### src/rtl/gac_win_sched.sv
// Measurement-window scheduler on the 134-bit config chain: sequences N start/end windows for scm
// and forwards every foreign config beat one cycle later.
module gac_win_sched #(
  parameter logic [7:0]  LMID      = 8'd8,
  parameter logic [31:0] ADDR_BASE = 32'h8000_0000
) (
  input  logic         clk,
  input  logic         rst_n,
  input  logic [133:0] cin_data,
  input  logic         cin_data_wr,
  output logic         cout_ready,
  output logic [133:0] cout_data,
  output logic         cout_data_wr,
  input  logic         cin_ready,
  output logic         sched_sent_start,
  output logic         sched_sent_end,
  output logic         sched_busy
);

  typedef enum logic [2:0] {
    StIdle = 3'd0,
    StRun  = 3'd1,
    StEnd  = 3'd2,
    StGap  = 3'd3,
    StDone = 3'd4
  } state_e;

  state_e state_q, state_d;

  logic [133:0] cout_data_q, cout_data_d;
  logic         cout_wr_q, cout_wr_d;
  logic         drop_q, drop_d;

  logic [31:0] cfg_win_len_q, cfg_win_len_d;
  logic [31:0] cfg_gap_len_q, cfg_gap_len_d;
  logic [31:0] cfg_win_cnt_q, cfg_win_cnt_d;
  logic        start_q, start_d;
  logic        abort_q, abort_d;

  logic [31:0] win_len_act_q, win_len_act_d;
  logic [31:0] gap_len_act_q, gap_len_act_d;
  logic [31:0] win_cyc_q, win_cyc_d;
  logic [31:0] gap_cyc_q, gap_cyc_d;
  logic [31:0] win_done_q, win_done_d;
  logic [31:0] cyc_cnt_q, cyc_cnt_d;
  logic        done_flag_q, done_flag_d;
  logic        abort_pend_q, abort_pend_d;
  logic        last_q, last_d;

  // Config beat decode
  logic        beat_acc;
  logic        is_hdr;
  logic        is_tail;
  logic        to_me;
  logic        is_wr;
  logic        is_rd;
  logic        rd_hit;
  logic [31:0] offset;
  logic [31:0] status;
  logic [31:0] rdata;

  assign beat_acc = cin_data_wr & cin_ready;
  assign is_hdr   = (cin_data[133:132] == 2'b01);
  assign is_tail  = (cin_data[133:132] == 2'b10);
  assign to_me    = (cin_data[103:96] == LMID);
  assign is_wr    = (cin_data[126:124] == 3'b010);
  assign is_rd    = (cin_data[126:124] == 3'b001);
  assign offset   = cin_data[95:64] - ADDR_BASE;
  assign rd_hit   = (offset == 32'd8) || (offset == 32'd9) || (offset == 32'd10);
  assign status   = {27'b0, done_flag_q, 1'b0, state_q};

  always_comb begin
    case (offset)
      32'd8:   rdata = status;
      32'd9:   rdata = win_done_q;
      32'd10:  rdata = cyc_cnt_q;
      default: rdata = '0;
    endcase
  end

  always_comb begin
    cout_data_d   = '0;
    cout_wr_d     = 1'b0;
    drop_d        = drop_q;
    cfg_win_len_d = cfg_win_len_q;
    cfg_gap_len_d = cfg_gap_len_q;
    cfg_win_cnt_d = cfg_win_cnt_q;
    start_d       = 1'b0;
    abort_d       = 1'b0;
    if (beat_acc) begin
      if (drop_q) begin
        // Swallow the tail belonging to a consumed local write.
        if (is_tail) drop_d = 1'b0;
      end else if (is_hdr && to_me && is_wr) begin
        drop_d = 1'b1;
        case (offset)
          32'd0: begin
            start_d = cin_data[0];
            abort_d = cin_data[1];
          end
          32'd1:   cfg_win_len_d = cin_data[31:0];
          32'd2:   cfg_gap_len_d = cin_data[31:0];
          32'd3:   cfg_win_cnt_d = cin_data[31:0];
          default: ;
        endcase
      end else if (is_hdr && to_me && is_rd && rd_hit) begin
        cout_data_d = {cin_data[133:128], 4'b1011, cin_data[123:112], cin_data[103:96],
                       cin_data[111:104], cin_data[95:32], rdata};
        cout_wr_d   = 1'b1;
      end else begin
        cout_data_d = cin_data;
        cout_wr_d   = 1'b1;
      end
    end
  end

  // Window sequencer
  logic go;
  logic last_win;
  logic enter_run;

  assign go       = start_q & ~abort_q;
  assign last_win = (cfg_win_cnt_q != 32'd0) && ((win_done_q + 32'd1) == cfg_win_cnt_q);

  always_comb begin
    state_d       = state_q;
    win_len_act_d = win_len_act_q;
    gap_len_act_d = gap_len_act_q;
    win_cyc_d     = win_cyc_q;
    gap_cyc_d     = gap_cyc_q;
    win_done_d    = win_done_q;
    cyc_cnt_d     = cyc_cnt_q;
    done_flag_d   = done_flag_q;
    abort_pend_d  = abort_pend_q;
    last_d        = last_q;
    enter_run     = 1'b0;
    case (state_q)
      StIdle, StDone: begin
        if (go) begin
          state_d      = StRun;
          enter_run    = 1'b1;
          win_done_d   = '0;
          cyc_cnt_d    = '0;
          done_flag_d  = 1'b0;
          abort_pend_d = 1'b0;
          last_d       = 1'b0;
        end
      end
      StRun: begin
        cyc_cnt_d = cyc_cnt_q + 32'd1;
        win_cyc_d = win_cyc_q + 32'd1;
        if (abort_q) begin
          abort_pend_d = 1'b1;
          state_d      = StEnd;
        end else if (win_cyc_q == (win_len_act_q - 32'd1)) begin
          state_d = StEnd;
        end
      end
      StEnd: begin
        win_done_d   = win_done_q + 32'd1;
        last_d       = last_win;
        abort_pend_d = 1'b0;
        if (abort_q || abort_pend_q) begin
          state_d = StIdle;
        end else if (gap_len_act_q != 32'd0) begin
          state_d   = StGap;
          gap_cyc_d = '0;
        end else if (last_win) begin
          state_d     = StDone;
          done_flag_d = 1'b1;
        end else begin
          state_d   = StRun;
          enter_run = 1'b1;
        end
      end
      StGap: begin
        if (abort_q) begin
          state_d = StIdle;
        end else if (gap_cyc_q == (gap_len_act_q - 32'd1)) begin
          if (last_q) begin
            state_d     = StDone;
            done_flag_d = 1'b1;
          end else begin
            state_d   = StRun;
            enter_run = 1'b1;
          end
        end else begin
          gap_cyc_d = gap_cyc_q + 32'd1;
        end
      end
      default: state_d = StIdle;
    endcase
    // Lengths are sampled per window so mid-window writes apply to the next one.
    if (enter_run) begin
      win_cyc_d     = '0;
      win_len_act_d = (cfg_win_len_q == 32'd0) ? 32'd1 : cfg_win_len_q;
      gap_len_act_d = cfg_gap_len_q;
    end
  end

  always_ff @(posedge clk or negedge rst_n) begin
    if (!rst_n) begin
      state_q       <= StIdle;
      cout_data_q   <= '0;
      cout_wr_q     <= 1'b0;
      drop_q        <= 1'b0;
      cfg_win_len_q <= '0;
      cfg_gap_len_q <= '0;
      cfg_win_cnt_q <= '0;
      start_q       <= 1'b0;
      abort_q       <= 1'b0;
      win_len_act_q <= '0;
      gap_len_act_q <= '0;
      win_cyc_q     <= '0;
      gap_cyc_q     <= '0;
      win_done_q    <= '0;
      cyc_cnt_q     <= '0;
      done_flag_q   <= 1'b0;
      abort_pend_q  <= 1'b0;
      last_q        <= 1'b0;
    end else begin
      state_q       <= state_d;
      cout_data_q   <= cout_data_d;
      cout_wr_q     <= cout_wr_d;
      drop_q        <= drop_d;
      cfg_win_len_q <= cfg_win_len_d;
      cfg_gap_len_q <= cfg_gap_len_d;
      cfg_win_cnt_q <= cfg_win_cnt_d;
      start_q       <= start_d;
      abort_q       <= abort_d;
      win_len_act_q <= win_len_act_d;
      gap_len_act_q <= gap_len_act_d;
      win_cyc_q     <= win_cyc_d;
      gap_cyc_q     <= gap_cyc_d;
      win_done_q    <= win_done_d;
      cyc_cnt_q     <= cyc_cnt_d;
      done_flag_q   <= done_flag_d;
      abort_pend_q  <= abort_pend_d;
      last_q        <= last_d;
    end
  end

  assign cout_ready       = cin_ready;
  assign cout_data        = cout_data_q;
  assign cout_data_wr     = cout_wr_q;
  assign sched_sent_start = (state_q == StRun);
  assign sched_sent_end   = (state_q == StEnd);
  assign sched_busy       = (state_q != StIdle) && (state_q != StDone);

endmodule

### config.mk
export PLATFORM = asap7
export DESIGN_NAME = gac_win_sched
export DESIGN_NICKNAME = d
export VERILOG_FILES = /design/src/rtl/gac_win_sched.sv
export SDC_FILE = /design/constraint.sdc
export NUM_CORES = 1
export LEC_CHECK = 0
export ABC_CLOCK_PERIOD_IN_PS = 540
export BUFFER_PORTS_ARGS = -buffer_cell BUFx2_ASAP7_75t_R
export CORE_MARGIN = 3
export CORE_UTILIZATION = 54
export CORNER = TC
export DETAILED_ROUTE_END_ITERATION = 10
export MAX_ROUTING_LAYER = M5
export PLACE_DENSITY = 0.87
export RECOVER_POWER = 25
export SYNTH_ARGS = -nofsm -noshare
export SYNTH_HDL_FRONTEND = slang
export SYNTH_SLANG_ARGS = --single-unit
### constraint.sdc
# times in ps, capacitances in fF
create_clock -name clk -period 540 [get_ports clk]
set_input_delay 27 -clock clk [delete_from_list [all_inputs] [get_ports clk]]
set_output_delay 27 -clock clk [all_outputs]
set_load 0.5 [all_outputs]
==> results of run 1 <==
-- worst max-delay path, delay by kind of cell, from the launching register on --
kind / cells / cell delay [ps]
AOI/OAI and AO/OA: 1 / 24
xor gates and xnor gates: 1 / 39
and+or+nand+nor: 7 / 275
DFF: 1 / 66
buffers and inverters: 5 / 121
-- synth_stat cells (48+ instances only) --
cell and instances:
OAI21x1 72, INVx1 344, OR2x2 50, AND4x1 51
AND3x1 118, BUFx2 82, OA211x2 48, XNOR2x2 114
NAND2x1 214, OR3x1 71, OA21x2 231, AO21x1 97
DFFASRHQNx1 432, AND2x2 134
-- per-layer routing --
layer	vias up	GRT usage (%)	routed length [µm]
M2	15769	22.8	2590
M3	3695	29.0	6110
M6	0	-	0
M1	9957	-	-
M7	-	-	0
M4	693	3.13	1650
M5	0	5.67	978
-- logic make-up (layout without fill, tap and decap cells) --
group	Yosys count	in the layout	synth area share, %
AO/OA/AOI/OAI	497	497	15.4
XOR/XNOR	148	148	6.92
flip-flops	432	432	47.7
AND/OR/NAND/NOR	818	818	22.8
buffers and inverters	457	1339	7.16
adder cells (fa/ha/maj)	1	1	0.0383
other	1	432	0.0128
-- layout make-up --
type / instances / area, µm² / share of cell area [%]
tie: 432 / 18.9 / 4.24
clock inverter: 4 / 0.350 / 0.0786
clock buffer: 37 / 9.17 / 2.06
sequential: 432 / 164 / 36.8
inverter: 344 / 15.0 / 3.38
multi-input combinational: 1464 / 157 / 35.2
tap: 231 / 6.74 / 1.51
timing repair buffer: 954 / 74.7 / 16.8
-- what timing repair did --
| action | in CTS | in global routing |
|---|---|---|
| setup buffers | 2 | 37 |
| gates cloned | 0 | 8 |
| endpoints found under the hold margin | 289 | 2 |
| pin swaps | 1 | 22 |
| setup endpoints to repair | 32 | 124 |
| hold buffers | 508 | 2 |
-- report_power, final --
group | internal (mW) | switching, mW
registers | 0.617 | 0.00631
clock network | 0.354 | 0.339
logic | 0.0853 | 0.103
-- worst max path at each step --
stage / depth (start not counted) / from / slack (ps) / endpoint
2_1_floorplan: 13 / gap_len_act_q[1] / 16 / win_len_act_q[24]
3_3_place_gp: 11 / gap_len_act_q[4] / 3 / gap_cyc_q[23]
3_5_place_dp: 11 / gap_len_act_q[4] / -6 / gap_cyc_q[23]
4_1_cts: 12 / gap_len_act_q[1] / 0.8 / gap_len_act_q[2]
5_1_grt: 14 / gap_len_act_q[2] / -16 / gap_len_act_q[8]
6_report: 14 / gap_len_act_q[2] / -22 / gap_len_act_q[8]
-- flip-flops by register name (all words and copies together) (netlist names) --
name           cells
state_q            3
gap_cyc_q         32
cfg_win_cnt_q     32
done_flag_q        1
start_q            1
abort_pend_q       1
cout_data_wr       1
abort_q            1
cout_data        134
cyc_cnt_q         32
gap_len_act_q     32
win_len_act_q     32
cfg_win_len_q     32
win_cyc_q         32
last_q             1
cfg_gap_len_q     32
drop_q             1
win_done_q        32
-- stage by stage --
step                setup slack [ps]  instances  utilization (%)  power [mW]  setup TNS, ps
global placement                3.16       3301             62.5       0.755              0
detailed placement             -6.01       3301             62.5       0.756          -6.64
floorplan                       15.9       2785                -       0.690              0
CTS                            0.795       3852             70.1        1.48              0
finish                         -22.2       3898             71.2        1.51           -735
global route                   -16.3       3898             71.2        1.53           -437
==> results by group, run 1 <==
Clock network
  • Clk root buf: BUFx8
  • Clock slew at reported path FFs: 21 ps
  • Clock Path Buffers: 3
  • # clock sinks: 432
  • H-Tree Level Count: 1
  • CTS tree: done
  • Inserted Clock Buffers: 23
  • Skew-Pair Late Insertion Delay: 100 ps

Timing
  • Unrepaired setup endpoints after global routing: yes
  • Max transition margin: -50.8%
  • Crit path time final: 562 ps
  • Max-slew violation count: 200
  • Max Clk Rate: 1.78 GHz
  • WHS: -0.195 ps
  • Final setup viols: 66
  • Final worst-path setup slack: -22.2 ps
  • Slew of the pin with the lowest slew margin: 483 ps
  • Clock skew: 13.7 ps
  • Tcrit/Tclk final: 104%
  • Final Hold Fails: 1

Flow run
  • Max-Cap Viols: 0

Global routing
  • Vias in the first global route: 26439
  • First-pass GRT wire length: 15500 µm
  • Grt ovf: 0
  • Total track usage: 16.3%
  • Largest net degree at the start of global routing: 106

Power
  • Peak supply drop: 0.00245 V
  • PD cells: 3380 nW/µm²
  • Leak: 408 nW

Cells and area
  • Area Overhead vs Synth: 29.8%
  • ANT cells: 0
  • Most common cell after layout, fill and taps aside: BUFx2
  • Finished Cell Area: 445 µm²
  • Most frequent cells in the layout: BUFx2, DFFASRHQNx1, TIEHIx1, INVx1, OA21x2
  • NumNets Final: 3789
  • Fillers: 2104
  • Share of cells above drive strength 1: 45.2%

Placement
  • Gpl congestion: 0.673
  • IO Port Bufs: 276
  • Dpl cell area: 391 µm²
  • HPWL after DPL: 6480 µm

Die
  • Die width: 31.2 µm
  • Die H: 31.2 µm
  • Die area: 974 µm²
  • FP Rows: 92
  • # IOs: 277
  • Initial Utilization: 54.9%
  • Core box area: 625 µm²

Synth
  • Asr flop ratio synth: 100%
  • Gate Count Post-Synth: 2354
  • Distinct cells, synth: 41
  • Top FF cell, synth: DFFASRHQNx1
  • Ys Warns: 1
  • Syn_area_per_cell: 0.146 µm²
  • Mapped Area: 343 µm²
  • Top post-synthesis cells by area: DFFASRHQNx1, OA21x2, NAND2x1
  • Synth area leader: DFFASRHQNx1
  • Sequential share of the synthesized area: 47.7%
  • Post-synthesis register bit count: 432
  • Post-synth top area share: 47.7%

Setup path
  • CP Launch Type: flop
  • Critical R2R Capture: gap_len_act_q[8]
  • Slowest CP cell: DFFASRHQNx1
  • Most frequent CP cell: OR5x1
  • Reg2Reg Depth: 14
  • Crit path DAT: 639 ps
  • Reg2reg setup slack: -22 ps
  • Critical path type: flop to flop
  • CP Max Fanout: 14
  • Critical Path Sink Type: flop
  • RR Startpoint: gap_len_act_q[2]
  • CP Cell Sequence: BUFx3 -> BUFx3 -> AND3x2 -> XNOR2x2 -> OR5x1 -> OR5x1 -> OR5x1 -> OR5x1 -> AND3x1 -> BUFx10 -> BUFx12f -> BUFx12f -> NAND2x1 -> OA21x2
  • Crit path largest cell delay: 66 ps
  • Req. time, crit path: 616 ps

Worst hold path
  • Min-Delay Path Depth: 4
  • Min-delay src: cin_data[8]
  • Worst Hold End: cfg_win_cnt_q[8]
  • Min-Delay Path Class: primary input to flop

Routing
  • Initial DRT Pass Iterations: 5
  • Vias after detailed routing: 30114
  • Vias/cell: 7.73
  • Iter 0 DRT Violations: 965
  • DRC Markers: 0
  • Routed WL: 11300 µm
  • WL per Instance: 2.91 µm
  • Final ANT Viol Nets: 0

Outcome
  • Violated checks: hold timing, slew limit, setup timing
  • Status: finished with violations
Note: power is estimated with default switching activity, not from simulation.
==> run 2, diff against run 1 <==
==> config.mk (replaced) <==
export PLATFORM = asap7
export DESIGN_NAME = gac_win_sched
export DESIGN_NICKNAME = d
export VERILOG_FILES = /design/src/rtl/gac_win_sched.sv
export SDC_FILE = /design/constraint.sdc
export NUM_CORES = 1
export LEC_CHECK = 0
export ABC_CLOCK_PERIOD_IN_PS = 665
export BUFFER_PORTS_ARGS = -buffer_cell BUFx2_ASAP7_75t_R
export CORE_MARGIN = 3
export CORE_UTILIZATION = 65
export CORNER = TC
export DETAILED_ROUTE_END_ITERATION = 10
export MAX_ROUTING_LAYER = M5
export PLACE_DENSITY = 0.95
export RECOVER_POWER = 25
export REMOVE_ABC_BUFFERS = 1
export SYNTH_ARGS = -nofsm -noshare
export SYNTH_HDL_FRONTEND = slang
export SYNTH_SLANG_ARGS = --single-unit
==> constraint.sdc (replaced) <==
# times in ps, capacitances in fF
create_clock -name clk -period 665 [get_ports clk]
set_input_delay 33.25 -clock clk [delete_from_list [all_inputs] [get_ports clk]]
set_output_delay 33.25 -clock clk [all_outputs]
set_load 0.5 [all_outputs]
==> run 2 against run 1 <==
Net effect: the flow finishes with violations (hold timing, capacitance limit, slew limit, setup timing); register-to-register slack worse by 20 ps; sequential share of layout area up 2.2 points; clock skew up 1.0 ps; largest cell class unchanged; largest power group unchanged.
==> results by group, run 2 (synthesis results as in run 1) <==
Power
  • Pwr Total: 1.23 mW (-18%)
  • PD cells: 2930 nW/µm² (-13%)
  • Leak: 362 nW (-11%)
  • Peak supply drop: 0.00263 V (+7.4%)

Flow run
  • Max-Cap Viols: 1 (+1)

Routing
  • Iter 0 DRT Violations: 1746 (+81%)
  • Routed WL: 13700 µm (+21%)
  • Vias/cell: 9.22 (+19%)
  • Final ANT Viol Nets: 0 (unchanged)
  • WL per Instance: 3.80 µm (+31%)
  • Vias after detailed routing: 33152 (+10%)
  • DRC Markers: 0 (unchanged)
  • Initial DRT Pass Iterations: 7 (+2)

Placement
  • HPWL after DPL: 6340 µm (-2.1%)
  • Pre-CTS setup slack: 61.4 ps (+67.5 ps)
  • Dpl cell area: 380 µm² (-2.9%)
  • IO Port Bufs: 276 (unchanged)
  • Dpl cells: 3132 (-5.1%)
  • Gpl congestion: 0.703 (+4.5%)

Cells and area
  • Fillers: 1178 (-44%)
  • Area Overhead vs Synth: 22.5%
  • Reg area: 164 µm² (unchanged)
  • Most common cell after layout, fill and taps aside: BUFx2
  • NumNets Final: 3552 (-6.3%)
  • Most frequent cells in the layout: BUFx2, DFFASRHQNx1, TIEHIx1, INVx1, OA21x2
  • Share of cells above drive strength 1: 40.7% (-4.5 points)
  • Area occupied by multi-input gates: 155 µm² (-1.1%)
  • ANT cells: 0 (unchanged)
  • Finished Cell Area: 420 µm² (-5.6%)
  • Non-filler cells, final: 3596 (-7.7%)
  • Max reg flops: 134 (unchanged)
  • Final Core Density: 80.9% (+9.7 points)

Outcome
  • Status: finished with violations
  • Violated checks: hold timing, capacitance limit, slew limit, setup timing

Timing
  • WHS: -2.71 ps (-2.52 ps)
  • Clock skew: 14.8 ps (+1.05 ps)
  • Final Hold Fails: 2 (+1)
  • Max-slew violation count: 298 (+49%)
  • Crit path time final: 707 ps (+145 ps)
  • Final worst-path setup slack: -42.5 ps (-20.3 ps)
  • Max transition margin: -168% (-120 points)
  • Final setup TNS: -810 ps (-75.3 ps)
  • Slew of the pin with the lowest slew margin: 858 ps (+375 ps)
  • Tcrit/Tclk final: 106% (+2.3 points)
  • Unrepaired setup endpoints after global routing: no
  • Final setup viols: 38 (-42%)
  • Max Clk Rate: 1.41 GHz (-21%)

Global routing
  • M4 track demand over resource: 4.51% (+1.4 points)
  • Vias in the first global route: 27103 (+2.5%)
  • Top Usage Layer GRT: M3
  • Total track usage: 21.8% (+5.5 points)
  • Grt ovf: 0 (unchanged)
  • First-pass GRT wire length: 17500 µm (+13%)
  • Grt M2 use: 30.1% (+7.3 points)
  • Largest net degree at the start of global routing: 161 (+52%)
  • GR Util M3: 37.6% (+8.6 points)

Clock network
  • Clk root buf: BUFx8
  • Skew-Pair Late Insertion Delay: 103 ps (+3 ps)
  • Clock slew at reported path FFs: 28 ps (+7 ps)
  • Clock Path Buffers: 3 (unchanged)
  • Inserted Clock Buffers: 23 (unchanged)
  • CTS tree: done
  • # clock sinks: 432 (unchanged)
  • H-Tree Level Count: 1 (unchanged)

Die
  • Die area: 839 µm² (-14%)
  • FP Rows: 84 (-8.7%)
  • Die H: 29.0 µm (-7.2%)
  • Core box area: 519 µm² (-17%)
  • # IOs: 277 (unchanged)
  • Die width: 29.0 µm (-7.2%)
  • Initial Utilization: 66.0% (+11 points)

Setup path
  • Most frequent CP cell: OR5x1
  • Crit path largest cell delay: 81 ps (+15 ps)
  • Slowest CP cell: DFFASRHQNx1
  • Critical Path Sink Type: flop
  • CP Cell Sequence: AND4x1 -> AND4x2 -> AND3x1 -> XNOR2x2 -> OR5x1 -> OR5x1 -> OR5x1 -> AND3x1 -> BUFx24 -> NAND2x1 -> OA21x2
  • CP Launch Type: flop
  • Crit path DAT: 784 ps (+146 ps)
  • Req. time, crit path: 742 ps (+125 ps)
  • Critical path type: flop to flop
  • CP Max Fanout: 160 (+146)

Worst hold path
  • Min-Delay Path Class: primary input to flop
-- run 2: cell count changes in the layout (fill, tap and decap cells not counted), sizes merged --
cell     change
BUF        -241
CKINVDC      +1
INV          +1
-- run 2: cell type report --
type / instances / area share, %
multi-input combinational: 1464 / 36.9
inverter: 344 / 3.58
clock inverter: 6 / 0.208
tie: 432 / 4.50
tap: 168 / 1.17
sequential: 432 / 39.0
clock buffer: 33 / 2.03
timing repair buffer: 717 / 12.7
-- run 2: path summary, 6_finish.rpt --
check / startpoint / endpoint / slack (ps) / depth (start not counted)
max: gap_len_act_q[4] / gap_len_act_q[9] / -42 / 11
max in group asynchronous: rst_n / cyc_cnt_q[12] / 298 / 5
max reg2reg: gap_len_act_q[4] / gap_len_act_q[9] / -42 / 11
min reg2reg: gap_cyc_q[31] / gap_cyc_q[31] / 69 / 1
min in group asynchronous: rst_n / cout_data[62] / 52 / 5
min: cin_data[19] / cfg_win_len_q[19] / -3 / 4
-- run 2: worst max-delay path: cells and delay by family, from the launching register on --
family                    cells  cell delay, ps
AOI/OAI and AO/OA             1              30
xor gates and xnor gates      1              38
buffers and inverters         1              39
DFF                           1              81
and+or+nand+nor               8             407
-- run 2: what timing repair did --
item / in CTS / in global routing
endpoints found under the hold margin: 287 / 22
hold buffers: 398 / 14
setup endpoints to repair: 0 / 44
setup buffers: 0 / 13
resized for setup: 0 / 5
-- run 2: report_power, final --
group,internal (mW),leakage [nW],switching (mW)
combinational,0.0628,279,0.0905
sequential,0.501,68.3,0.00652
clock,0.275,14.1,0.298
-- run 2: metal layers --
metal / wire length, µm / vias up
M4: 2590 / 1506
M2: 2640 / 15942
M5: 1730 / 0
M6: 0 / 0
M3: 6690 / 6222
M1: - / 9482
M7: 0 / -
==> run 3, diff against run 2 <==
--- a/config.mk
+++ b/config.mk
@@ -8,11 +8,11 @@
 export ABC_CLOCK_PERIOD_IN_PS = 665
 export BUFFER_PORTS_ARGS = -buffer_cell BUFx2_ASAP7_75t_R
 export CORE_MARGIN = 3
-export CORE_UTILIZATION = 65
+export CORE_UTILIZATION = 40
 export CORNER = TC
 export DETAILED_ROUTE_END_ITERATION = 10
 export MAX_ROUTING_LAYER = M5
-export PLACE_DENSITY = 0.95
+export PLACE_DENSITY = 0.68
 export RECOVER_POWER = 25
 export REMOVE_ABC_BUFFERS = 1
 export SYNTH_ARGS = -nofsm -noshare
==> run 3 against run 2 <==
Net effect: the flow finishes with violations (capacitance limit, slew limit); worst hold slack better by 7.4 ps; final area up 2.2%; power up 0.24%; global-route usage down 11 points; critical path type unchanged.
==> results by group, run 3 (synthesis results as in run 1) <==
Cells and area
  • Most common cell after layout, fill and taps aside: BUFx2
  • ANT cells: 0 (unchanged)
  • Area Overhead vs Synth: 25.2%
  • Most frequent cells in the layout: BUFx2, DFFASRHQNx1, TIEHIx1, INVx1, OA21x2
  • Non-filler cells, final: 3777 (+5.0%)
  • NumNets Final: 3629 (+2.2%)
  • Share of cells above drive strength 1: 41.9% (+1.2 points)
  • Max reg flops: 134 (unchanged)

Clock network
  • Skew-Pair Late Insertion Delay: 101 ps (-3 ps)
  • H-Tree Level Count: 1 (unchanged)
  • CTS tree: done
  • Clock slew at reported path FFs: 19 ps (-9 ps)
  • Clock Path Buffers: 3 (unchanged)
  • # clock sinks: 432 (unchanged)
  • Post CTS Setup Buffer Count: 0 (unchanged)
  • Clk root buf: BUFx8
  • CTS Hold Bufs: 484 (+22%)
  • Inserted Clock Buffers: 25 (+8.7%)

Global routing
  • Vias in the first global route: 23601 (-13%)
  • Grt ovf: 0 (unchanged)
  • Total track usage: 11.0% (-11 points)
  • Largest net degree at the start of global routing: 149 (-7.5%)
  • First-pass GRT wire length: 13400 µm (-23%)

Setup path
  • Req. time, crit path: 742 ps (about the same)
  • Critical R2R Capture: win_len_act_q[2]
  • CP Launch Type: flop
  • Setup crit start: gap_len_act_q[0]
  • Critical path destination: win_len_act_q[2]
  • Reg2Reg Depth: 12 (+1)
  • Critical path type: flop to flop
  • Crit path DAT: 695 ps (-89 ps)
  • Critical Path Sink Type: flop
  • RR Startpoint: gap_len_act_q[0]
  • Reg2reg setup slack: 46 ps (+89 ps)
  • CP Max Fanout: 22 (-86%)

Die
  • Die area: 1240 µm² (+48%)
  • Die H: 35.3 µm (+22%)
  • Initial Utilization: 40.6% (-25 points)
  • Die width: 35.3 µm (+22%)
  • # IOs: 277 (unchanged)
  • Core box area: 844 µm² (+63%)
  • FP Rows: 107 (+27%)

Timing
  • Max transition margin: -134% (+34 points)
  • Final setup viols: 0 (-100%)
  • Unrepaired setup endpoints after global routing: no
  • Crit path time final: 619 ps (-88.8 ps)
  • Final worst-path setup slack: 46.3 ps (+88.8 ps)
  • Tcrit/Tclk final: 93.0% (-13 points)
  • Slew of the pin with the lowest slew margin: 748 ps (-110 ps)
  • Max-slew violation count: 396 (+33%)
  • Final Hold Fails: 0 (-2)
  • Max Clk Rate: 1.62 GHz (+14%)
  • Clock skew: 13.3 ps (-1.52 ps)
  • WHS: 4.66 ps (+7.38 ps)

Routing
  • Final ANT Viol Nets: 0 (unchanged)
  • Iter 0 DRT Violations: 610 (-65%)
  • DRC Markers: 0 (unchanged)
  • Initial DRT Pass Iterations: 4 (-3)
  • Vias after detailed routing: 25941 (-22%)
  • Routed WL: 9060 µm (-34%)
  • Vias/cell: 6.87 (-26%)
  • WL per Instance: 2.40 µm (-37%)

Power
  • Leak: 369 nW (+1.9%)
  • PD cells: 2880 nW/µm² (-1.9%)
  • Peak supply drop: 0.00168 V (-36%)
  • Pwr Total: 1.24 mW (+0.24%)
  • Comb power frac: 11.7% (-0.8 points)
  • Switching Fraction: 29.1% (-2.9 points)
  • Reg power frac: 41.0% (about the same)
  • Clock power frac: 47.4% (+1.0 points)
  • P_int: 876 µW (+4.6%)
  • Switching power: 360 µW (-8.9%)

Worst hold path
  • Min-Delay Path Class: primary input to flop

Placement
  • IO Port Bufs: 276 (unchanged)
  • Dpl cells: 3247 (+3.7%)
  • Pre-CTS setup slack: 67.9 ps (+6.49 ps)
  • Gpl congestion: 0.650 (-7.6%)
  • HPWL after DPL: 6350 µm (about the same)

Outcome
  • Violated checks: capacitance limit, slew limit
  • Status: finished with violations

Flow run
  • Max-Cap Viols: 3 (+2)
-- run 3: routing by layer --
| layer | wire length [µm] | vias to the layer above | track usage [%] |
|---|---|---|---|
| M1 | - | 9640 | - |
| M2 | 2930 | 14379 | 17.5 |
| M3 | 4680 | 1566 | 18.5 |
| M4 | 864 | 356 | 1.98 |
| M5 | 579 | 0 | 2.84 |
| M6 | 0 | 0 | - |
| M7 | 0 | - | - |
-- run 3: power by group through the flow --
stage / Combinational (mW) / Clock [mW] / Sequential (mW)
2_1_floorplan: 0.0428 / 0 / 0.518
3_3_place_gp: 0.0963 / 0 / 0.518
3_5_place_dp: 0.0966 / 0 / 0.518
4_1_cts: 0.142 / 0.591 / 0.506
5_1_grt: 0.152 / 0.610 / 0.506
6_report: 0.144 / 0.586 / 0.506
-- run 3: how the worst min path moves through the flow --
stage                            start  cells past startpoint  slack [ps]                 to
after floorplan                  rst_n                      0          12       abort_pend_q
after global placement           rst_n                      1          45      cout_data[50]
after detailed placement         rst_n                      1          45      cout_data[50]
after CTS                 cin_data[85]                      5        0.05      cout_data[85]
after global routing      cin_data[12]                      4         0.4  cfg_win_len_q[12]
final                     cin_data[18]                      4           5  cfg_win_cnt_q[18]
-- run 3: critical path, stage by stage, from the launching register on --
cell         delay (ps)
DFFASRHQNx1          82
AND4x2               58
AND4x2               66
AND4x1               51
XNOR2x2              41
OR3x1                32
OR5x1                53
OR5x1                49
AND3x1               24
BUFx6f               25
BUFx3                47
NAND2x1              21
OA21x2               24
-- run 3: layout make-up --
type	count	area (µm²)
fillers	4095	415
well taps	268	7.81
tie cells	432	18.9
clock buffers	37	9.59
repair buffers	792	58.7
clock inverters	8	0.962
multi-input cells	1464	155
inverters	344	15.0
flip-flops and latches	432	164
-- run 3: through the flow --
step                area [µm²]  TNS [ps]  utilization [%]
floorplan                  352    -39740                -
global placement           384         0             45.5
detailed placement         384         0             45.5
CTS                        430         0             50.9
global route               429         0             50.9
finish                     429         0             50.9
